[src/rtl/mc6845_pixel_serializer_if.sv]
// ---------------------------------------------------------------------------
// mc6845_pixel_serializer_if
// Bundles every signal between the pixel serializer, the MC6845 CRTC, the
// character VRAM, the font ROM and the video output.
//   CHAR_CLK           character clock back to the CRTC
//   MA, RA             CRTC memory / raster row address
//   DE, HSYNC, VSYNC   CRTC timing outputs
//   CURSOR             CRTC cursor flag for the current character
//   VRAM_ADDR/DATA     character RAM port (data 1 CLK after address)
//   FONT_ADDR/DATA     font ROM port (data 1 CLK after address)
//   PIXEL              serial pixel stream
//   HSYNC_O/VSYNC_O/DE_O  timing delayed to line up with PIXEL
// Modports: master = serializer side, slave = CRTC/memory/display side.
// ---------------------------------------------------------------------------
interface mc6845_pixel_serializer_if #(
  parameter int CHAR_WIDTH = 8,
  parameter int ROW_BITS   = 4
);
  logic                    CHAR_CLK;
  logic [13:0]             MA;
  logic [4:0]              RA;
  logic                    DE;
  logic                    HSYNC;
  logic                    VSYNC;
  logic                    CURSOR;
  logic [13:0]             VRAM_ADDR;
  logic [7:0]              VRAM_DATA;
  logic [7+ROW_BITS:0]     FONT_ADDR;
  logic [CHAR_WIDTH-1:0]   FONT_DATA;
  logic                    PIXEL;
  logic                    HSYNC_O;
  logic                    VSYNC_O;
  logic                    DE_O;

  modport master (
    output CHAR_CLK, VRAM_ADDR, FONT_ADDR, PIXEL, HSYNC_O, VSYNC_O, DE_O,
    input  MA, RA, DE, HSYNC, VSYNC, CURSOR, VRAM_DATA, FONT_DATA
  );

  modport slave (
    input  CHAR_CLK, VRAM_ADDR, FONT_ADDR, PIXEL, HSYNC_O, VSYNC_O, DE_O,
    output MA, RA, DE, HSYNC, VSYNC, CURSOR, VRAM_DATA, FONT_DATA
  );
endinterface

[src/rtl/mc6845_pixel_serializer.sv]
// ---------------------------------------------------------------------------
// mc6845_pixel_serializer
// Dot-clock video back end for an MC6845 CRTC. Divides the dot clock into
// the character clock, samples the CRTC once per character, fetches the
// character code from VRAM and its row bitmap from the font ROM, and shifts
// the bitmap out MSB first. HSYNC/VSYNC/DE are delayed through the same
// pipeline so they stay aligned with the pixels; cursor characters are
// inverted. First pixel of a character appears CHAR_WIDTH CLKs after the
// edge that sampled it.
// Ports:
//   CLK   dot clock, rising edge
//   RST   synchronous active-high reset
//   bus   mc6845_pixel_serializer_if.master (CRTC, VRAM, font, video out)
// Build option:
//   CURSOR_BLINK_EN  when defined, a 5-bit frame counter (counting VSYNC
//                    rising edges) blinks the cursor: 16 frames on, 16 off.
//                    Undefined: steady cursor, no frame counter.
// ---------------------------------------------------------------------------
module mc6845_pixel_serializer #(
  parameter int CHAR_WIDTH = 8,
  parameter int ROW_BITS   = 4
) (
  input logic                      CLK,
  input logic                      RST,
  mc6845_pixel_serializer_if.master bus
);

  localparam int DW = $clog2(CHAR_WIDTH);
  localparam logic [DW-1:0] LAST_DOT = DW'(CHAR_WIDTH - 1);
  localparam logic [DW-1:0] HALF_DOT = DW'(CHAR_WIDTH / 2);

  logic [DW-1:0]           r_dotCnt;
  logic [DW-1:0]           w_dotNext;
  logic                    r_charClk;

  logic [ROW_BITS-1:0]     r_raS;
  logic                    r_deS;
  logic                    r_hsyncS;
  logic                    r_vsyncS;
  logic                    r_cursorS;

  logic [13:0]             r_vramAddr;
  logic [7+ROW_BITS:0]     r_fontAddr;
  logic [CHAR_WIDTH-1:0]   r_hold;
  logic [CHAR_WIDTH-1:0]   r_shift;
  logic                    r_pixel;

  // Timing captured at the load edge, then released one CLK later together
  // with the first pixel of the same character.
  logic                    r_deL;
  logic                    r_hsyncL;
  logic                    r_vsyncL;
  logic                    r_deO;
  logic                    r_hsyncO;
  logic                    r_vsyncO;

  logic                    w_blinkOn;
  logic                    w_curVis;

  // Next dot position, wrapping at the end of the character.
  always_comb begin
    w_dotNext = (r_dotCnt == LAST_DOT) ? '0 : r_dotCnt + 1'b1;
  end

`ifdef CURSOR_BLINK_EN
  logic [4:0] r_frameCnt;

  // Frame counter advances when the sampled VSYNC goes from 0 to 1 between
  // two consecutive character samples.
  always_ff @(posedge CLK) begin
    if (RST) begin
      r_frameCnt <= '0;
    end else if (r_dotCnt == '0 && bus.VSYNC && !r_vsyncS) begin
      r_frameCnt <= r_frameCnt + 5'd1;
    end
  end

  assign w_blinkOn = ~r_frameCnt[4];
`else
  assign w_blinkOn = 1'b1;
`endif

  assign w_curVis = r_cursorS & r_deS & w_blinkOn;

  // Character sequencer: dot counter, character clock, CRTC sampling,
  // VRAM/font fetch, shift register and delayed timing outputs.
  always_ff @(posedge CLK) begin
    if (RST) begin
      r_dotCnt   <= '0;
      r_charClk  <= 1'b1;
      r_raS      <= '0;
      r_deS      <= 1'b0;
      r_hsyncS   <= 1'b0;
      r_vsyncS   <= 1'b0;
      r_cursorS  <= 1'b0;
      r_vramAddr <= '0;
      r_fontAddr <= '0;
      r_hold     <= '0;
      r_shift    <= '0;
      r_pixel    <= 1'b0;
      r_deL      <= 1'b0;
      r_hsyncL   <= 1'b0;
      r_vsyncL   <= 1'b0;
      r_deO      <= 1'b0;
      r_hsyncO   <= 1'b0;
      r_vsyncO   <= 1'b0;
    end else begin
      r_dotCnt  <= w_dotNext;
      // Registered from the next count so CHAR_CLK tracks dot_cnt exactly;
      // the CRTC then advances mid-character and MA/RA are stable at dot 0.
      r_charClk <= (w_dotNext < HALF_DOT);

      r_pixel  <= r_shift[CHAR_WIDTH-1];
      r_deO    <= r_deL;
      r_hsyncO <= r_hsyncL;
      r_vsyncO <= r_vsyncL;

      if (r_dotCnt == '0) begin
        r_raS      <= bus.RA[ROW_BITS-1:0];
        r_deS      <= bus.DE;
        r_hsyncS   <= bus.HSYNC;
        r_vsyncS   <= bus.VSYNC;
        r_cursorS  <= bus.CURSOR;
        r_vramAddr <= bus.MA;
      end

      if (r_dotCnt == DW'(2)) begin
        r_fontAddr <= {bus.VRAM_DATA, r_raS};
      end

      if (r_dotCnt == DW'(4)) begin
        r_hold <= bus.FONT_DATA;
      end

      if (r_dotCnt == LAST_DOT) begin
        r_shift  <= r_deS ? (r_hold ^ {CHAR_WIDTH{w_curVis}}) : '0;
        r_deL    <= r_deS;
        r_hsyncL <= r_hsyncS;
        r_vsyncL <= r_vsyncS;
      end else begin
        r_shift <= {r_shift[CHAR_WIDTH-2:0], 1'b0};
      end
    end
  end

  assign bus.CHAR_CLK  = r_charClk;
  assign bus.VRAM_ADDR = r_vramAddr;
  assign bus.FONT_ADDR = r_fontAddr;
  assign bus.PIXEL     = r_pixel;
  assign bus.HSYNC_O   = r_hsyncO;
  assign bus.VSYNC_O   = r_vsyncO;
  assign bus.DE_O      = r_deO;

endmodule

[src/flat_wrapper.sv]
// flat-port wrapper written by rule: the top's interface ports become plain ports
module mc6845_pixel_serializer_flat 
#(
  parameter int CHAR_WIDTH = 8,
  parameter int ROW_BITS   = 4
)
  (CLK, RST, bus_CHAR_CLK, bus_VRAM_ADDR, bus_FONT_ADDR, bus_PIXEL, bus_HSYNC_O, bus_VSYNC_O, bus_DE_O, bus_MA, bus_RA, bus_DE, bus_HSYNC, bus_VSYNC, bus_CURSOR, bus_VRAM_DATA, bus_FONT_DATA);
  mc6845_pixel_serializer_if #(.CHAR_WIDTH(CHAR_WIDTH), .ROW_BITS(ROW_BITS)) bus_i ();
  input logic CLK;
  input logic RST;
  output wire logic [$bits(bus_i.CHAR_CLK)-1:0] bus_CHAR_CLK;
  output wire logic [$bits(bus_i.VRAM_ADDR)-1:0] bus_VRAM_ADDR;
  output wire logic [$bits(bus_i.FONT_ADDR)-1:0] bus_FONT_ADDR;
  output wire logic [$bits(bus_i.PIXEL)-1:0] bus_PIXEL;
  output wire logic [$bits(bus_i.HSYNC_O)-1:0] bus_HSYNC_O;
  output wire logic [$bits(bus_i.VSYNC_O)-1:0] bus_VSYNC_O;
  output wire logic [$bits(bus_i.DE_O)-1:0] bus_DE_O;
  input wire logic [$bits(bus_i.MA)-1:0] bus_MA;
  input wire logic [$bits(bus_i.RA)-1:0] bus_RA;
  input wire logic [$bits(bus_i.DE)-1:0] bus_DE;
  input wire logic [$bits(bus_i.HSYNC)-1:0] bus_HSYNC;
  input wire logic [$bits(bus_i.VSYNC)-1:0] bus_VSYNC;
  input wire logic [$bits(bus_i.CURSOR)-1:0] bus_CURSOR;
  input wire logic [$bits(bus_i.VRAM_DATA)-1:0] bus_VRAM_DATA;
  input wire logic [$bits(bus_i.FONT_DATA)-1:0] bus_FONT_DATA;
  assign bus_CHAR_CLK = bus_i.CHAR_CLK;
  assign bus_VRAM_ADDR = bus_i.VRAM_ADDR;
  assign bus_FONT_ADDR = bus_i.FONT_ADDR;
  assign bus_PIXEL = bus_i.PIXEL;
  assign bus_HSYNC_O = bus_i.HSYNC_O;
  assign bus_VSYNC_O = bus_i.VSYNC_O;
  assign bus_DE_O = bus_i.DE_O;
  assign bus_i.MA = bus_MA;
  assign bus_i.RA = bus_RA;
  assign bus_i.DE = bus_DE;
  assign bus_i.HSYNC = bus_HSYNC;
  assign bus_i.VSYNC = bus_VSYNC;
  assign bus_i.CURSOR = bus_CURSOR;
  assign bus_i.VRAM_DATA = bus_VRAM_DATA;
  assign bus_i.FONT_DATA = bus_FONT_DATA;
  mc6845_pixel_serializer #(.CHAR_WIDTH(CHAR_WIDTH), .ROW_BITS(ROW_BITS)) u_core (.CLK(CLK), .RST(RST), .bus(bus_i));
endmodule
[config.mk]
export PLATFORM = asap7
export DESIGN_NAME = mc6845_pixel_serializer_flat
export DESIGN_NICKNAME = d
export VERILOG_FILES = /design/src/rtl/mc6845_pixel_serializer_if.sv /design/src/rtl/mc6845_pixel_serializer.sv /design/src/flat_wrapper.sv
export SDC_FILE = /design/constraint.sdc
export NUM_CORES = 1
export LEC_CHECK = 0
export BUFFER_PORTS_ARGS = -buffer_cell BUFx4_ASAP7_75t_R
export CAP_MARGIN = 20
export CORE_ASPECT_RATIO = 1.2
export CORE_MARGIN = 1
export CORE_UTILIZATION = 50
export CORNER = WC
export CTS_BUF_LIST = BUFx4_ASAP7_75t_R BUFx8_ASAP7_75t_R
export CTS_CLUSTER_SIZE = 8
export DETAILED_ROUTE_END_ITERATION = 12
export GPL_TIMING_DRIVEN = 0
export PLACE_DENSITY_LB_ADDON = 0.2
export SYNTH_ARGS = -nofsm -noshare
export SYNTH_HDL_FRONTEND = slang
export SYNTH_SLANG_ARGS = --single-unit
[constraint.sdc]
# times in ps, capacitances in fF
create_clock -name CLK -period 710 [get_ports CLK]
set_input_delay 35.5 -clock CLK [delete_from_list [all_inputs] [get_ports CLK]]
set_output_delay 35.5 -clock CLK [all_outputs]
set_load 2 [all_outputs]
[asap7_excerpts/config.mk]
# From asap7/config.mk (excerpt)
# A value set with ?= is a default, which the design's own settings replace.
export DONT_USE_CELLS          = *x1p*_ASAP7* *xp*_ASAP7*
export DONT_USE_CELLS          += SDF* ICG*
export PLACE_DENSITY ?= 0.60
export MIN_ROUTING_LAYER       ?= M2
export MIN_CLK_ROUTING_LAYER   ?= M4
export MAX_ROUTING_LAYER       ?= M7
[asap7_excerpts/tech.lef]
# From asap7/lef/asap7_tech_1x_201209.lef (excerpt)
LAYER M1
  TYPE ROUTING ;
  DIRECTION VERTICAL ;
  PITCH 0.036 ;
  WIDTH 0.018 ;
END M1
LAYER M2
  TYPE ROUTING ;
  DIRECTION HORIZONTAL ;
  WIDTH 0.018 ;
  PITCH 0.045 0.036 ;
END M2
LAYER M3
  TYPE ROUTING ;
  DIRECTION VERTICAL ;
  PITCH 0.036 ;
  WIDTH 0.018 ;
END M3
LAYER M4
  TYPE ROUTING ;
  DIRECTION HORIZONTAL ;
  PITCH 0.048 ;
  WIDTH 0.024 ;
END M4
LAYER M5
  TYPE ROUTING ;
  DIRECTION VERTICAL ;
  PITCH 0.048 ;
  WIDTH 0.024 ;
END M5
LAYER M6
  TYPE ROUTING ;
  DIRECTION HORIZONTAL ;
  PITCH 0.064 ;
  WIDTH 0.032 ;
END M6
LAYER M7
  TYPE ROUTING ;
  DIRECTION VERTICAL ;
  PITCH 0.064 ;
  WIDTH 0.032 ;
  TYPE ROUTING ;
  DIRECTION VERTICAL ;
END M7
# From asap7/lef/asap7sc7p5t_28_R_1x_220121a.lef (excerpt)
SITE asap7sc7p5t
  CLASS CORE ;
  SIZE 0.054 BY 0.270 ;
END asap7sc7p5t
[asap7_excerpts/setRC.tcl]
# From asap7/setRC.tcl (excerpt)
# kohm/um and fF/um, for estimates until the routed wires are extracted.
set_layer_rc -layer M2 -resistance 4.62311E-02 -capacitance 1.84542E-01
set_layer_rc -layer M3 -resistance 3.63251E-02 -capacitance 1.53955E-01
set_layer_rc -layer M4 -resistance 2.03083E-02 -capacitance 1.89434E-01
set_layer_rc -layer M5 -resistance 1.93005E-02 -capacitance 1.71593E-01
set_layer_rc -layer M6 -resistance 1.18619E-02 -capacitance 1.76146E-01
set_layer_rc -layer M7 -resistance 1.25311E-02 -capacitance 1.47030E-01
set_wire_rc -signal -resistance 3.23151E-02 -capacitance 1.73323E-01
set_wire_rc -clock -resistance 5.13971E-02 -capacitance 1.44549E-01
[asap7_excerpts/cells.lib]
/* An excerpt, not the whole library; the values are those that the flow read. It holds, for a
   selection of cell families, the type with the most instances after synthesis of the first run.
   Some cells of the worst setup path after synthesis of the first run are included. Some of that
   path's arcs have their delay table, in full. Of an arc's conditions, only those that set its
   delay on the path are kept. All files have the units and conditions of the first. Everything else
   is left out. */
/* asap7/lib/NLDM/asap7sc7p5t_INVBUF_RVT_SS_nldm_220122.lib.gz */
library (asap7sc7p5t_INVBUF_RVT_SS_nldm_211120) {
  delay_model : table_lookup;
  capacitive_load_unit (1,ff);
  leakage_power_unit : "1pW";
  time_unit : "1ps";
  voltage_unit : "1V";
  nom_temperature : 100;
  nom_voltage : 0.63;
  operating_conditions (PVT_0P63V_100C) {
    process : 1;
    temperature : 100;
    voltage : 0.63;
  }
  cell (BUFx2_ASAP7_75t_R) {
    area : 0.0729;
    leakage_power () {
      value : 1885.9;
    }
    pin (Y) {
      direction : output;
      function : "A";
    }
    pin (A) {
      direction : input;
      capacitance : 0.5065;
      rise_capacitance : 0.5065;
      fall_capacitance : 0.506375;
    }
  }
  cell (INVx1_ASAP7_75t_R) {
    area : 0.04374;
    leakage_power () {
      value : 707.158;
    }
    pin (Y) {
      direction : output;
      function : "!A";
    }
    pin (A) {
      direction : input;
      capacitance : 0.578766;
      rise_capacitance : 0.578766;
      fall_capacitance : 0.578112;
    }
  }
}
/* asap7/lib/NLDM/asap7sc7p5t_OA_RVT_SS_nldm_211120.lib.gz */
library (asap7sc7p5t_OA_RVT_SS_nldm_211120) {
  lu_table_template (delay_template_7x7_x1) {
    variable_1 : input_net_transition;
    variable_2 : total_output_net_capacitance;
  }
  cell (OA211x2_ASAP7_75t_R) {
    area : 0.11664;
    leakage_power () {
      value : 2244.72;
    }
    pin (Y) {
      direction : output;
      function : "(A1 * B * C) + (A2 * B * C)";
    }
    pin (A1) {
      direction : input;
      capacitance : 0.452518;
      rise_capacitance : 0.450054;
      fall_capacitance : 0.452518;
    }
    pin (A2) {
      direction : input;
      capacitance : 0.481403;
      rise_capacitance : 0.481403;
      fall_capacitance : 0.480953;
    }
    pin (B) {
      direction : input;
      capacitance : 0.364942;
      rise_capacitance : 0.364942;
      fall_capacitance : 0.359935;
    }
    pin (C) {
      direction : input;
      capacitance : 0.375156;
      rise_capacitance : 0.375156;
      fall_capacitance : 0.368269;
    }
  }
  cell (OAI22x1_ASAP7_75t_R) {
    area : 0.1458;
    pin (Y) {
      direction : output;
      function : "(!A1 * !A2) + (!B1 * !B2)";
      timing () {
        related_pin : "B1";
        timing_sense : negative_unate;
        timing_type : combinational;
        when : "(A1 * A2 * !B2)";
        cell_rise (delay_template_7x7_x1) {
          index_1 ("5, 10, 20, 40, 80, 160, 320");
          index_2 ("0.72, 1.44, 2.88, 5.76, 11.52, 23.04, 46.08");
          values ( \
            "17.5469, 22.1594, 31.334, 49.6204, 86.1045, 159.027, 304.775", \
            "18.8834, 23.5137, 32.7026, 51.0066, 87.5081, 160.437, 306.186", \
            "21.4183, 26.0464, 35.296, 53.5923, 90.1207, 163.023, 308.798", \
            "25.8588, 31.0012, 40.3159, 58.6152, 95.2696, 168.06, 313.932", \
            "32.1424, 38.3522, 49.3085, 68.9248, 105.445, 177.841, 324.099", \
            "40.5067, 48.3153, 62.1401, 85.7959, 125.203, 198.201, 343.724", \
            "52.0339, 62.1204, 79.6575, 108.996, 157.703, 239.497, 384.54" \
          );
        }
      }
    }
    pin (A1) {
      direction : input;
      capacitance : 0.986373;
      rise_capacitance : 0.978498;
      fall_capacitance : 0.986373;
    }
    pin (A2) {
      direction : input;
      capacitance : 1.12479;
      rise_capacitance : 1.12479;
      fall_capacitance : 1.12278;
    }
    pin (B1) {
      direction : input;
      capacitance : 0.900174;
      rise_capacitance : 0.900174;
      fall_capacitance : 0.897666;
    }
    pin (B2) {
      direction : input;
      capacitance : 1.03847;
      rise_capacitance : 1.03847;
      fall_capacitance : 1.02743;
    }
  }
}
/* asap7/lib/NLDM/asap7sc7p5t_SEQ_RVT_SS_nldm_220123.lib */
library (asap7sc7p5t_SEQ_RVT_SS_nldm_220123) {
  cell (DFFHQNx1_ASAP7_75t_R) {
    area : 0.2916;
    leakage_power () {
      value : 3148.24;
    }
    pin (QN) {
      direction : output;
      function : "IQN";
    }
    pin (CLK) {
      direction : input;
      capacitance : 0.446638;
      rise_capacitance : 0.446567;
      fall_capacitance : 0.446638;
    }
    pin (D) {
      direction : input;
      capacitance : 0.524726;
      rise_capacitance : 0.524726;
      fall_capacitance : 0.518657;
    }
    ff (IQN,IQNN) {
      clocked_on : "CLK";
      next_state : "!D";
    }
  }
}
/* asap7/lib/NLDM/asap7sc7p5t_SIMPLE_RVT_SS_nldm_211120.lib.gz */
library (asap7sc7p5t_SIMPLE_RVT_SS_nldm_211120) {
  lu_table_template (delay_template_7x7_x1) {
    variable_1 : input_net_transition;
    variable_2 : total_output_net_capacitance;
  }
  cell (NAND2x1_ASAP7_75t_R) {
    area : 0.08748;
    leakage_power () {
      value : 1019.9;
    }
    pin (Y) {
      direction : output;
      function : "(!A) + (!B)";
    }
    pin (A) {
      direction : input;
      capacitance : 0.924899;
      rise_capacitance : 0.924899;
      fall_capacitance : 0.89242;
    }
    pin (B) {
      direction : input;
      capacitance : 0.924444;
      rise_capacitance : 0.924352;
      fall_capacitance : 0.924444;
    }
  }
  cell (OR3x1_ASAP7_75t_R) {
    area : 0.08748;
    pin (Y) {
      direction : output;
      function : "(A) + (B) + (C)";
      timing () {
        related_pin : "B";
        timing_sense : positive_unate;
        timing_type : combinational;
        cell_fall (delay_template_7x7_x1) {
          index_1 ("5, 10, 20, 40, 80, 160, 320");
          index_2 ("0.72, 1.44, 2.88, 5.76, 11.52, 23.04, 46.08");
          values ( \
            "42.4077, 47.9222, 56.9502, 72.4398, 101.04, 156.972, 268.35", \
            "43.5176, 49.032, 58.0555, 73.559, 102.169, 158.074, 269.471", \
            "45.6194, 51.1394, 60.1678, 75.676, 104.29, 160.214, 271.598", \
            "49.9718, 55.5064, 64.4964, 80.0209, 108.62, 164.55, 275.939", \
            "57.4705, 63.2275, 72.5394, 88.192, 116.881, 172.776, 284.184", \
            "68.266, 74.3146, 83.9435, 100.062, 129.31, 185.488, 296.961", \
            "84.5039, 91.0734, 101.278, 117.925, 147.395, 203.894, 316.015" \
          );
        }
      }
    }
    pin (A) {
      direction : input;
      capacitance : 0.549179;
      rise_capacitance : 0.549179;
      fall_capacitance : 0.548439;
    }
    pin (B) {
      direction : input;
      capacitance : 0.510903;
      rise_capacitance : 0.504309;
      fall_capacitance : 0.510903;
    }
    pin (C) {
      direction : input;
      capacitance : 0.511424;
      rise_capacitance : 0.50249;
      fall_capacitance : 0.511424;
    }
  }
}
# --- Yosys cells after proc, flatten, opt, wreduce, memory -nomap -nowiden ---
# Cells that the tools add are included.
# W data, S select, Z words.
totals:
  wordCells: 33
  ff_bits: 61
  out_inout_bits: 31
  in_bits: 41
classes:
  reduce_logical: 2
  addsub: 1
  bitwise_logic: 4
  mux: 3
  n_eq_ne: 3
  magnitude_cmp: 1
op_table:
  columns: ["cell", "count"]
  rows:
  - ["$mux W8", 2]
  - ["$xor A8 B8 Y8", 1]
  - ["$eq A3 B3 Y1 const B", 2]
  - ["$add A3 B1 Y3 const B", 1]
  - ["$eq A3 B2 Y1 const B", 1]
  - ["$logic_not A3 Y1", 1]
  - ["$lt A3 B3 Y1 const B", 1]
  - ["$mux W3", 1]
  - ["$reduce_or A3 Y1", 1]
  - ["$not A1 Y1", 2]
  - ["$and A1 B1 Y1", 1]

# --- Depth between registers and ports, before layout ---
# Gate-level depths: netlist of the first run.
depth:
  word_depth: 4
  ltp_mapped: 6

# --- Least setup slack after synthesis of the first run ---
# No wires, ideal clock.
synth_timing:
  kind: "register to register"
  startpoint: "reg u_core.r_dotCnt[2]"
  endpoint: "reg u_core.r_shift[1]"
  required_time_ps: 680.2
  t_arrival_ps: 289.8
  setup_slack_ps: 390.4
  setup_time_ps: 29.8
  stages_incl_launch_ff: 6
  path_buffers: 2
  path_cell_list: "DFFHQNx1 BUFx12f OR3x1 OR3x1 BUFx6f OAI22x1"
synth_between:
  elab_chain_len: 2
synth_lines:
  columns: ["item", "line_no", "text"]
  rows:
  - ["start: declaration", "mc6845_pixel_serializer.sv:32", "logic [DW-1:0] r_dotCnt;"]
  - ["start signal: assignment", "mc6845_pixel_serializer.sv:108", "r_dotCnt <= w_dotNext;"]
  - ["$eq A3 B3 Y1", "mc6845_pixel_serializer.sv:135", "if (r_dotCnt == LAST_DOT) begin"]
  - ["$mux W8", "mc6845_pixel_serializer.sv:135", null]
  - ["end signal: assignment", "mc6845_pixel_serializer.sv:136", "r_shift <= r_deS ? (r_hold ^ {CHAR_WIDTH{w_curVis}}) : '0;"]
  - ["end signal: assignment", "mc6845_pixel_serializer.sv:141", "r_shift <= {r_shift[CHAR_WIDTH-2:0], 1'b0};"]
  - ["end: declaration", "mc6845_pixel_serializer.sv:45", "logic [CHAR_WIDTH-1:0] r_shift;"]
# No other way between the ends.
# A chain may end at the register's enable or synchronous reset.

# --- Final worst setup path of the first run ---
layout_timing:
  startpoint: "reg u_core.r_dotCnt[0]"
  endpoint: "reg u_core.r_hold[2]"
layout_between:
  elab_chain_len: 1
layout_lines:
  columns: ["item", "line_no", "text"]
  rows:
  - ["$eq A3 B3 Y1", "mc6845_pixel_serializer.sv:131", "if (r_dotCnt == DW'(4)) begin"]
  - ["end signal: assignment", "mc6845_pixel_serializer.sv:132", "r_hold <= bus.FONT_DATA;"]
  - ["end: declaration", "mc6845_pixel_serializer.sv:44", "logic [CHAR_WIDTH-1:0] r_hold;"]
# No other way between the ends.

# --- The excerpt's cells in the synthesized netlist of the first run ---
synth_cell_usage:
  columns: ["lib_cell", "count", "total_area_um2"]
  rows:
  - ["DFFHQNx1", 61, 17.788]
  - ["INVx1", 45, 1.968]
  - ["OA211x2", 40, 4.666]
  - ["BUFx2", 28, 2.041]
  - ["NAND2x1", 24, 2.100]
  - ["OR3x1", 12, 1.050]
  - ["OAI22x1", 7, 1.021]
  - ["other types (17)", 70, 9.448]
  - ["all cells", 287, 40.080]

# --- Worst setup path after synthesis of the first run, arc by arc ---
# No wires, ideal clock.
synth_launch:
  kind: "register to register"
  launch_clock_arrival_ps: 0.0
synth_arcs:
  columns: ["lib_cell", "pins", "edge_in_out", "input_slew_ps", "load_fF", "cell_delay_ps"]
  rows:
  - ["DFFHQNx1", "CLK -> QN", "rise -> fall", 0.0, 2.17, 82.1]
  - ["BUFx12f", "A -> Y", "fall -> fall", 47.7, 8.64, 39.6]
  - ["OR3x1", "B -> Y", "fall -> fall", 16.5, 2.93, 59.7]
  - ["OR3x1", "C -> Y", "fall -> fall", 41.1, 1.12, 53.2]
  - ["BUFx6f", "A -> Y", "fall -> fall", 23.7, 7.45, 35.1]
  - ["OAI22x1", "B1 -> Y", "fall -> rise", 19.9, 0.52, 20.1]
synth_path_end:
  t_arrival_ps: 289.8
  required_time_ps: 680.2
  setup_slack_ps: 390.4

==> results.tsv, run 1 <==
stage	metric	value	unit
yosys	syn_inst	287	
cells_and_area	finalInstanceArea	50.9	sq um
yosys	synth_area	40.1	sq um
critical_path	startpoint_type	flip-flop	
cells_and_area	nets	409	
sta	min_period_over_period	48.3	%
floorplanning	die_area	120	sq um
yosys	synth_area_per_cell	0.140	sq um
floorplanning	core_area	78.7	sq um
global_route	grt_pass1_vias	2603	
route	drc	0	
route	wl_m4	56	microns
yosys	ys_warn_count	1	
cells_and_area	drive_above_1_share	53.1	%
critical_path	worstPathCellList	BUFx6f > NAND2x2 > NOR2x1 > OA211x2 > BUFx2	
hold_path	hold-path-endpoint	u_core.bus.PIXEL	
route	drtIter0Drc	56	
floorplanning	rows	36	
clock_tree	postCtsSetupBuffers	0	
placement	routabilityCongestion	0.523	
sta	setup_viol	0	
critical_path	r2r_cells	5	
yosys	synth_seq_cells	61	
global_route	grt_overflow_total	0	
clock_tree	htreeDepth	3	
sta	min_period	343	ps
route	wl	676	microns
sta	rsz0062_at_grt	false	
cells_and_area	final_util	64.6	%
clock_tree	cts_root_buffer	BUFx4	
hold_path	hold_class	in2reg	
yosys	synth_nets	328	
route	vias	2604	
hold_path	hold_path_depth	3	
clock_tree	cts.path.max_buffers	2	
yosys	synth_cell_types	24	
critical_path	cp_top_family	flip-flops	
pwr	cellPowerDensity	3890	nW/um^2
sta	fin_worst_skew	5.78	ps
placement	numPortBuffers	70	
critical_path	cpPeakStageDelay	111	ps
route	wl_m2	267	microns
critical_path	crit_slowest_cell	DFFHQNx1	
route	wl_per_cell	1.52	microns
sta	final_max_slew_viol_count	0	
route	vias_per_cell	5.85	
placement	hpwlAfterDp	502	microns
clock_tree	cts-buffers-inserted	9	
pwr	p_leak	716	nW
critical_path	crit-reg2reg-launch	u_core.r_dotCnt[0]	
global_route	grt_max_degree	11	
clock_tree	cts_tree	done	
floorplanning	chipHeight	11.8	microns
critical_path	cp-startpoint	u_core.r_dotCnt[0]	
critical_path	crit_fanout	10	
yosys	seq_area_frac_synth	44.4	%
cells_and_area	diodes	0	
global_route	grt_pass1_wl	1100	microns
floorplanning	num_io_pins	72	
sta	hold_viol_final	0	
clock_tree	cts_resized	0	
global_route	grt_usage	7.46	%
sta	fin_tns_setup	0	ps
critical_path	cp-end-kind	flip-flop	
critical_path	crit_required	798	ps
sta	slew_headroom	63.1	%
sta	max_freq	2920	MHz
route	m3_wirelength	301	microns
route	drtPass1Iterations	3	
floorplanning	die_x	10.2	microns
route	ant_nets	0	
pwr	ir_drop	1.06	mV
clock_tree	hold_buffers	0	
cells_and_area	synthToLayoutAreaGrowth	27.0	%
critical_path	r2r_end	u_core.r_hold[2]	
sta	setup_ws	367	ps
placement	dp_slack	374	ps
sta	worstMarginPinSlew	118	ps
placement	placed_area	49.3	sq um
outcome	run_status	completed	
clock_tree	cts_sinks	61	
floorplanning	initial_utilization	50.9	%
clock_tree	clk_latency	90	ps
hold_path	min_from	RST	
critical_path	cp_num_buf_inv	2	
critical_path	crit_arrival	431	ps
clock_tree	path_clk_slew	31	ps
critical_path	path_class	reg2reg	
run	cap_viol_max_count	0	
critical_path	reg2reg_slack	367	ps
[Yosys cell counts]
master / number / share of area (%)
AND2x2: 2 / 0.44
AND3x1: 1 / 0.22
AND4x1: 4 / 1.0
AOI211x1: 4 / 1.7
BUFx12f: 3 / 2.0
BUFx2: 28 / 5.1
BUFx3: 3 / 0.65
BUFx6f: 21 / 7.6
DFFHQNx1: 61 / 44
INVx1: 45 / 4.9
INVx2: 2 / 0.29
NAND2x1: 24 / 5.2
NAND2x2: 2 / 0.73
NAND3x2: 1 / 0.73
NOR2x1: 6 / 1.3
NOR3x1: 1 / 0.40
OA211x2: 40 / 12
OA21x2: 1 / 0.25
OAI21x1: 1 / 0.29
OAI22x1: 7 / 2.5
OR3x1: 12 / 2.6
OR4x1: 9 / 2.3
XNOR2x2: 8 / 3.2
XOR2x2: 1 / 0.40
[registers in the layout, indices dropped and copies added, names as in the netlist]
| signal | count |
|---|---|
| u_core.bus.VRAM_ADDR | 14 |
| u_core.bus.FONT_ADDR | 12 |
| u_core.r_hold | 8 |
| u_core.r_shift | 8 |
| u_core.r_raS | 4 |
| u_core.r_dotCnt | 3 |
| u_core.bus.CHAR_CLK | 1 |
| u_core.bus.DE_O | 1 |
| u_core.bus.HSYNC_O | 1 |
| u_core.bus.PIXEL | 1 |
| u_core.bus.VSYNC_O | 1 |
| u_core.r_cursorS | 1 |
| u_core.r_deL | 1 |
| u_core.r_deS | 1 |
| u_core.r_hsyncL | 1 |
| u_core.r_hsyncS | 1 |
| u_core.r_vsyncL | 1 |
| u_core.r_vsyncS | 1 |
[tightest hold or removal path: cells and delay by family]
family / cells / cell delay [ps]
buffers and inverters: 2 / 77
AND/OR/NAND/NOR: 1 / 22
[cell families (layout without fill, tap and decap cells)]
kind of cell / Yosys count / in the layout / share of synthesized area, %
DFF: 61 / 61 / 44.4
xor gates and xnor gates: 9 / 9 / 3.60
buffers and inverters: 102 / 188 / 20.6
AOI/OAI and AO/OA: 53 / 53 / 16.5
and+or+nand+nor: 62 / 62 / 15.0
[routing by layer]
layer / vias to the layer above / track usage (%) / part of all wire (%)
M1: 1068 / - / -
M2: 1345 / 15.5 / 39
M3: 137 / 13.7 / 45
M4: 54 / 3.08 / 8.3
M5: 0 / 4.88 / 7.4
M6: 0 / 0 / 0
M7: - / 0 / 0
[final cells by class]
| class | instances | area [sq um] |
|---|---|---|
| Clock buffer | 12 | 1.30 |
| Sequential cell | 61 | 17.8 |
| Inverter | 47 | 2.08 |
| Timing Repair Buffer | 70 | 7.14 |
| Buffer | 55 | 6.15 |
| Tap cell | 72 | 2.10 |
| Fill cell | 420 | 27.8 |
| Clock inverter | 4 | 0.277 |
| Multi-Input combinational cell | 124 | 14.1 |
[report_power, final]
part	switching (W)	internal [W]
clock network	0.0000283	0.0000269
logic	0.0000192	0.0000305
registers	0.00000382	0.0000888
total	0.0000513	0.000146
[placed cells by master, fill, tap and decap left out, types with 2 or more instances in the layout]
| cell type | synthesis | layout |
|---|---|---|
| BUFx12f | 3 | 3 |
| DFFHQNx1 | 61 | 61 |
| OR4x1 | 9 | 9 |
| BUFx2 | 28 | 28 |
| AND2x2 | 2 | 2 |
| NAND2x1 | 24 | 24 |
| AND4x1 | 4 | 4 |
| NAND2x2 | 2 | 2 |
| AOI211x1 | 4 | 4 |
| OR3x1 | 12 | 12 |
| BUFx4 | 0 | 81 |
| OAI22x1 | 7 | 7 |
| XNOR2x2 | 8 | 8 |
| INVx2 | 2 | 4 |
| BUFx6f | 21 | 21 |
| BUFx3 | 3 | 3 |
| NOR2x1 | 6 | 6 |
| OA211x2 | 40 | 40 |
| INVx1 | 45 | 45 |
[worst max path at each step]
stage | to | slack (ps) | cells past startpoint
floorplan | u_core.r_shift[1] | 390 | 5
global placement | u_core.r_hold[2] | 370 | 5
detailed placement | u_core.r_hold[2] | 374 | 5
CTS | u_core.r_hold[2] | 368 | 5
global route | u_core.r_hold[2] | 354 | 5
finish | u_core.r_hold[2] | 367 | 5
[per-stage QoR]
| step | hold slack (ps) | std cells | power (W) |
|---|---|---|---|
| 4_1_cts | 22.8 | 445 | 0.000199 |
| 2_1_floorplan | 68.4 | 287 | 0.000132 |
| 6_report | 23.2 | 445 | 0.000198 |
| 3_5_place_dp | 69.6 | 429 | 0.000146 |
| 3_3_place_gp | 68.7 | 429 | 0.000146 |
| 5_1_grt | 23.1 | 445 | 0.000204 |
Power figures use the tool's default switching activity.
==> inputs of run 2 (changes only) <==
clock period = 285 ps   (was 710 ps; I/O delays follow)
==> results.tsv, run 2 (synthesis results as in run 1) <==
stage	metric	value	unit
cells_and_area	largest_reg_flops	14	
cells_and_area	synthToLayoutAreaGrowth	32.6	%
pwr	cellPowerDensity	9460	nW/um^2
critical_path	crit_arrival	384	ps
clock_tree	path_clk_slew	36	ps
critical_path	r2r_cells	5	
sta	min_period_over_period	112	%
clock_tree	cts_tree	done	
route	vias_per_cell	5.75	
sta	setup_ws	-33.0	ps
pwr	ir_drop	2.53	mV
route	wl_per_cell	1.62	microns
floorplanning	chipHeight	11.8	microns
run	cap_viol_max_count	0	
sta	min_period	318	ps
critical_path	crit_slowest_cell	DFFHQNx1	
pwr	p_int	0.000358	W
sta	rsz0062_at_grt	true	
global_route	grt_overflow_total	0	
sta	worst_hold_slack	7.15	ps
sta	final_max_slew_viol_count	0	
critical_path	startpoint_type	flip-flop	
clock_tree	cts_root_buffer	BUFx4	
clock_tree	clk_latency	90	ps
cells_and_area	nets	425	
floorplanning	die_area	120	sq um
placement	routabilityCongestion	0.524	
outcome	run_status	finished, violations left	
placement	numPortBuffers	70	
floorplanning	initial_utilization	50.9	%
route	ant_nets	0	
pwr	p_sw_share	28.6	%
pwr	seqPwrFrac	46.1	%
cells_and_area	layoutNonFillerInstCount	461	
route	wl	746	microns
critical_path	worst_path_most_repeated_cell	OR3x1	
global_route	grt_usage	8.18	%
cells_and_area	drive_above_1_share	58.6	%
critical_path	path_class	reg2reg	
cells_and_area	mostFrequentLayoutCell	BUFx4	
cells_and_area	final_util	67.5	%
critical_path	cpPeakStageDelay	85	ps
global_route	grt_pass1_vias	2772	
sta	fin_worst_skew	6.03	ps
route	vias	2650	
global_route	grt_max_degree	13	
pwr	switchingPower	0.000144	W
cells_and_area	seqCellArea	17.8	sq um
route	drtPass1Iterations	4	
critical_path	cp-end-kind	flip-flop	
sta	setup_viol	51	
global_route	grt_pass1_wl	1230	microns
placement	dp.cells	429	
clock_tree	htreeDepth	3	
cells_and_area	final_cell_mix	79 x BUFx4, 61 x DFFHQNx1, 44 x INVx1	
floorplanning	core_area	78.7	sq um
critical_path	worstPathCellList	BUFx12 > OR3x1 > OR3x1 > BUFx6f > OAI22x1	
pwr	combPwrFrac	27.1	%
sta	fin_tns_setup	-1176	ps
placement	hpwlAfterDp	509	microns
route	drtIter0Drc	37	
sta	max_freq	3140	MHz
cells_and_area	fillers	415	
sta	worstMarginPinSlew	116	ps
hold_path	hold_class	in2reg	
sta	hold_viol_final	0	
clock_tree	cts-buffers-inserted	9	
floorplanning	num_io_pins	72	
sta	slew_headroom	63.8	%
critical_path	crit_required	351	ps
floorplanning	rows	36	
route	drc	0	
cells_and_area	multi_input_area	15.0	sq um
floorplanning	die_x	10.2	microns
pwr	p_clk_share	26.8	%
outcome	violations	setup timing	
cells_and_area	diodes	0	
critical_path	crit_fanout	8	
clock_tree	cts_sinks	61	
hold_path	hold_path_depth	3	
pwr	p_leak	717	nW
clock_tree	cts.path.max_buffers	2	
==> run 2: changes by cell type in the layout (fill, tap and decap cells not counted), sizes merged <==
cell / delta
BUF: +12
INV: +3
NAND2: +1
==> run 2: layer usage <==
layer	GRT usage (%)	vias to the layer above	routed length [microns]
M1	-	1101	-
M2	16.6	1377	278
M3	16.3	122	365
M4	2.87	50	50
M5	4.46	0	52
M6	0	0	0
M7	0	-	0
==> run 2: through the flow <==
step           cell area (sq um)  setup slack, ps  total power (W)
2_1_floorplan               40.1            -32.3         0.000328
3_3_place_gp                49.3            -54.0         0.000362
3_5_place_dp                49.3            -51.4         0.000363
4_1_cts                     52.5            -35.1         0.000497
5_1_grt                     53.1            -42.7         0.000517
6_report                    53.1            -33.0         0.000503
==> run 2: area by class of cell <==
class | instances | share of cell area (%)
Sequential cell | 61 | 33.5
Inverter | 47 | 4.03
Clock inverter | 7 | 1.15
Tap cell | 72 | 3.95
Timing Repair Buffer | 116 | 22.2
Multi-Input combinational cell | 125 | 28.2
Buffer | 24 | 5.30
Clock buffer | 9 | 1.73
==> run 2: path summary, 6_finish.rpt <==
check | from | to | slack (ps)
setup / recovery | u_core.r_dotCnt[2] | u_core.r_shift[3] | -33
hold / removal | bus_FONT_DATA[7] | u_core.r_hold[7] | 7
setup reg to reg | u_core.r_dotCnt[2] | u_core.r_shift[3] | -33
hold reg to reg | u_core.r_shift[0] | u_core.r_shift[1] | 65
==> run 2: worst max-delay path, delay by kind of cell (launching register included) <==
kind | cells | cell delay, ps
and+or+nand+nor | 2 | 100
buffers and inverters | 2 | 84
AOI/OAI and AO/OA | 1 | 22
DFF | 1 | 85
==> run 2: power by group through the flow <==
stage          sequential, W  clock (W)  combinational (W)
2_1_floorplan       0.000237          0          0.0000908
3_3_place_gp        0.000238          0           0.000124
3_5_place_dp        0.000238          0           0.000125
4_1_cts             0.000231   0.000136           0.000130
5_1_grt             0.000232   0.000142           0.000143
6_report            0.000232   0.000135           0.000136
==> run 2: what timing repair did <==
action | 4_1_cts | 5_1_grt
gates cloned | 5 | 1
endpoints found under the setup margin | 54 | 55
gates resized for setup | 30 | 20
hold buffers | 23 | 0
hold endpoints to repair | 26 | 0
pin swaps | 31 | 24
setup buffers | 14 | 6
==> inputs of run 3 (changes only) <==
--- a/config.mk
+++ b/config.mk
@@ -6,4 +6,5 @@
 export NUM_CORES = 1
 export LEC_CHECK = 0
+export ABC_AREA = 1
 export BUFFER_PORTS_ARGS = -buffer_cell BUFx4_ASAP7_75t_R
 export CAP_MARGIN = 20
==> constraint.sdc (replaced) <==
# times in ps, capacitances in fF
create_clock -name CLK -period 285 [get_ports CLK]
set_input_delay 14.25 -clock CLK [delete_from_list [all_inputs] [get_ports CLK]]
set_output_delay 14.25 -clock CLK [all_outputs]
set_load 1 [all_outputs]
==> results.tsv, run 3 <==
stage	metric	value	unit
critical_path	crit-reg2reg-launch	u_core.r_dotCnt[1]	
yosys	synth.most_common_cell	DFFHQNx1	
route	m3_wirelength	369	microns
sta	min_period	285	ps
critical_path	r2r_end	u_core.bus.VRAM_ADDR[13]	
route	ant_nets	0	
sta	slew_headroom	63.2	%
clock_tree	cts_tree	done	
global_route	grt_pass1_wl	1270	microns
clock_tree	path_clk_slew	29	ps
cells_and_area	final_cell_mix	82 x BUFx4, 73 x BUFx2, 61 x DFFHQNx1	
cells_and_area	mostFrequentLayoutCell	BUFx4	
floorplanning	initial_utilization	51.7	%
hold_path	min_from	bus_VRAM_DATA[3]	
critical_path	startpoint_type	flip-flop	
yosys	yosysTopAreaCell	DFFHQNx1	
yosys	synth_area_per_cell	0.134	sq um
clock_tree	cts_root_buffer	BUFx4	
route	vias	2976	
clock_tree	cts-buffers-inserted	9	
clock_tree	cts_sinks	61	
route	drc	0	
clock_tree	cts.path.max_buffers	2	
sta	rsz0062_at_grt	true	
sta	min_period_over_period	99.9	%
placement	placed_area	51.2	sq um
route	wl_m2	279	microns
sta	fin_tns_setup	0	ps
floorplanning	rows	36	
floorplanning	core_area	80.8	sq um
global_route	grt_overflow_total	0	
yosys	synth_seq_cells	61	
route	vias_per_cell	5.46	
cells_and_area	largest_reg_flops	14	
cells_and_area	nets	509	
pwr	cellPowerDensity	7980	nW/um^2
route	drtIter0Drc	59	
yosys	ys_warn_count	1	
route	drtPass1Iterations	3	
hold_path	hold-path-endpoint	u_core.bus.FONT_ADDR[7]	
route	wl	737	microns
cells_and_area	fillers	419	
route	wl_m4	46	microns
critical_path	cp-end-kind	flip-flop	
yosys	synth_area_leaders	DFFHQNx1 43%, AOI21x1 12%, NAND2x1 11%	
yosys	synth_top_area_share	42.6	%
sta	setup_viol	0	
placement	numPortBuffers	69	
pwr	total_power	0.000476	W
yosys	synth_nets	354	
critical_path	crit_fanout	6	
yosys	syn_inst	313	
clock_tree	clk_latency	87	ps
hold_path	hold_path_depth	4	
placement	dp_slack	-30.8	ps
critical_path	crit_arrival	348	ps
hold_path	hold_class	in2reg	
run	cap_viol_max_count	0	
floorplanning	num_io_pins	72	
critical_path	reg2reg_slack	0.2	ps
pwr	p_leak	766	nW
sta	max_freq	3510	MHz
cells_and_area	synthToLayoutAreaGrowth	42.6	%
sta	fin_worst_skew	4.81	ps
critical_path	r2r_cells	6	
yosys	async_reset_ff_share	0	%
critical_path	cp-startpoint	u_core.r_dotCnt[1]	
global_route	grt_max_degree	11	
placement	routabilityCongestion	0.503	
yosys	seq_area_frac_synth	42.6	%
yosys	yosys-top-cells-count	61 x DFFHQNx1, 57 x INVx1, 51 x NAND2x1	
sta	final_max_slew_viol_count	0	
placement	hpwlAfterDp	497	microns
route	wl_per_cell	1.35	microns
clock_tree	htreeDepth	3	
floorplanning	die_area	124	sq um
global_route	grt_usage	7.81	%
sta	setup_ws	0.224	ps
cells_and_area	diodes	0	
critical_path	crit_required	349	ps
pwr	ir_drop	2.61	mV
yosys	synth_area	41.8	sq um
sta	hold_viol_final	0	
global_route	grt_pass1_vias	3008	
yosys	synth_cell_types	20	
outcome	run_status	completed	
floorplanning	chipHeight	12.0	microns
sta	worstMarginPinSlew	118	ps
yosys	ys.flop_type	DFFHQNx1	
cells_and_area	finalInstanceArea	59.6	sq um
critical_path	path_class	reg2reg	
cells_and_area	drive_above_1_share	43.3	%
floorplanning	die_x	10.3	microns
-- run 3: worst max-delay path, stage by stage, from the launching register on --
cell and delay (ps):
DFFHQNx1 84, BUFx6f 39, AND2x4 34, NAND2x2 29, BUFx6f 38, NAND2x1 16, AOI21x1 18
-- run 3: final cells by class --
type                    count  area, sq um  share of cell area (%)
multi-input cells         174         20.2                    33.9
flip-flops and latches     61         17.8                    29.8
repair buffers            144         13.0                    21.7
inverters                  59         2.65                    4.45
plain buffers              19         2.17                    3.64
well taps                  72         2.10                    3.52
clock buffers              15         1.68                    2.81
clock inverters             1       0.0583                  0.0978
-- run 3: metal layers --
layer	track usage, %	share of wire, %
M5	4.14	5.8
M6	0	0
M7	0	0
M3	16.0	50
M2	15.8	38
M4	2.31	6.2
-- run 3: per-stage QoR --
stage | util (%) | std cells | hold WS, ps
2_1_floorplan | - | 313 | 24.5
3_3_place_gp | 63.4 | 454 | 65.9
3_5_place_dp | 63.4 | 454 | 66.4
4_1_cts | 72.9 | 541 | 0.0384
5_1_grt | 73.7 | 545 | 0.346
6_report | 73.7 | 545 | 2.87
-- run 3: cell families (layout without fill, tap and decap cells) --
logic type	Yosys count	after routing	synth area share, %
buffers and inverters	78	238	10.4
xor gates and xnor gates	8	8	3.07
AOI/OAI and AO/OA	76	76	21.0
and+or+nand+nor	90	90	22.9
DFF	61	61	42.6
-- run 3: worst max path at each step --
stage | to | slack [ps]
detailed placement | u_core.bus.VRAM_ADDR[11] | -31
global placement | u_core.r_raS[3] | -25
finish | u_core.bus.VRAM_ADDR[13] | 0.2
floorplan | u_core.bus.VRAM_ADDR[11] | -3
CTS | u_core.r_vsyncL | -1
global route | u_core.bus.VRAM_ADDR[6] | -8
-- run 3: timing repair --
item	in CTS	in global routing
endpoints found under the hold margin	45	1
pin swaps	2	2
resized for setup	17	11
cloned	2	1
setup buffers	6	2
endpoints found under the setup margin	48	42
hold buffers	63	1
-- run 3: power by group --
group	leakage (nW)	total (W)	switching (W)	internal, W
clock	28.8	0.000148	0.0000652	0.0000826
sequential	161	0.000216	0.00000319	0.000212
combinational	576	0.000112	0.0000566	0.0000551
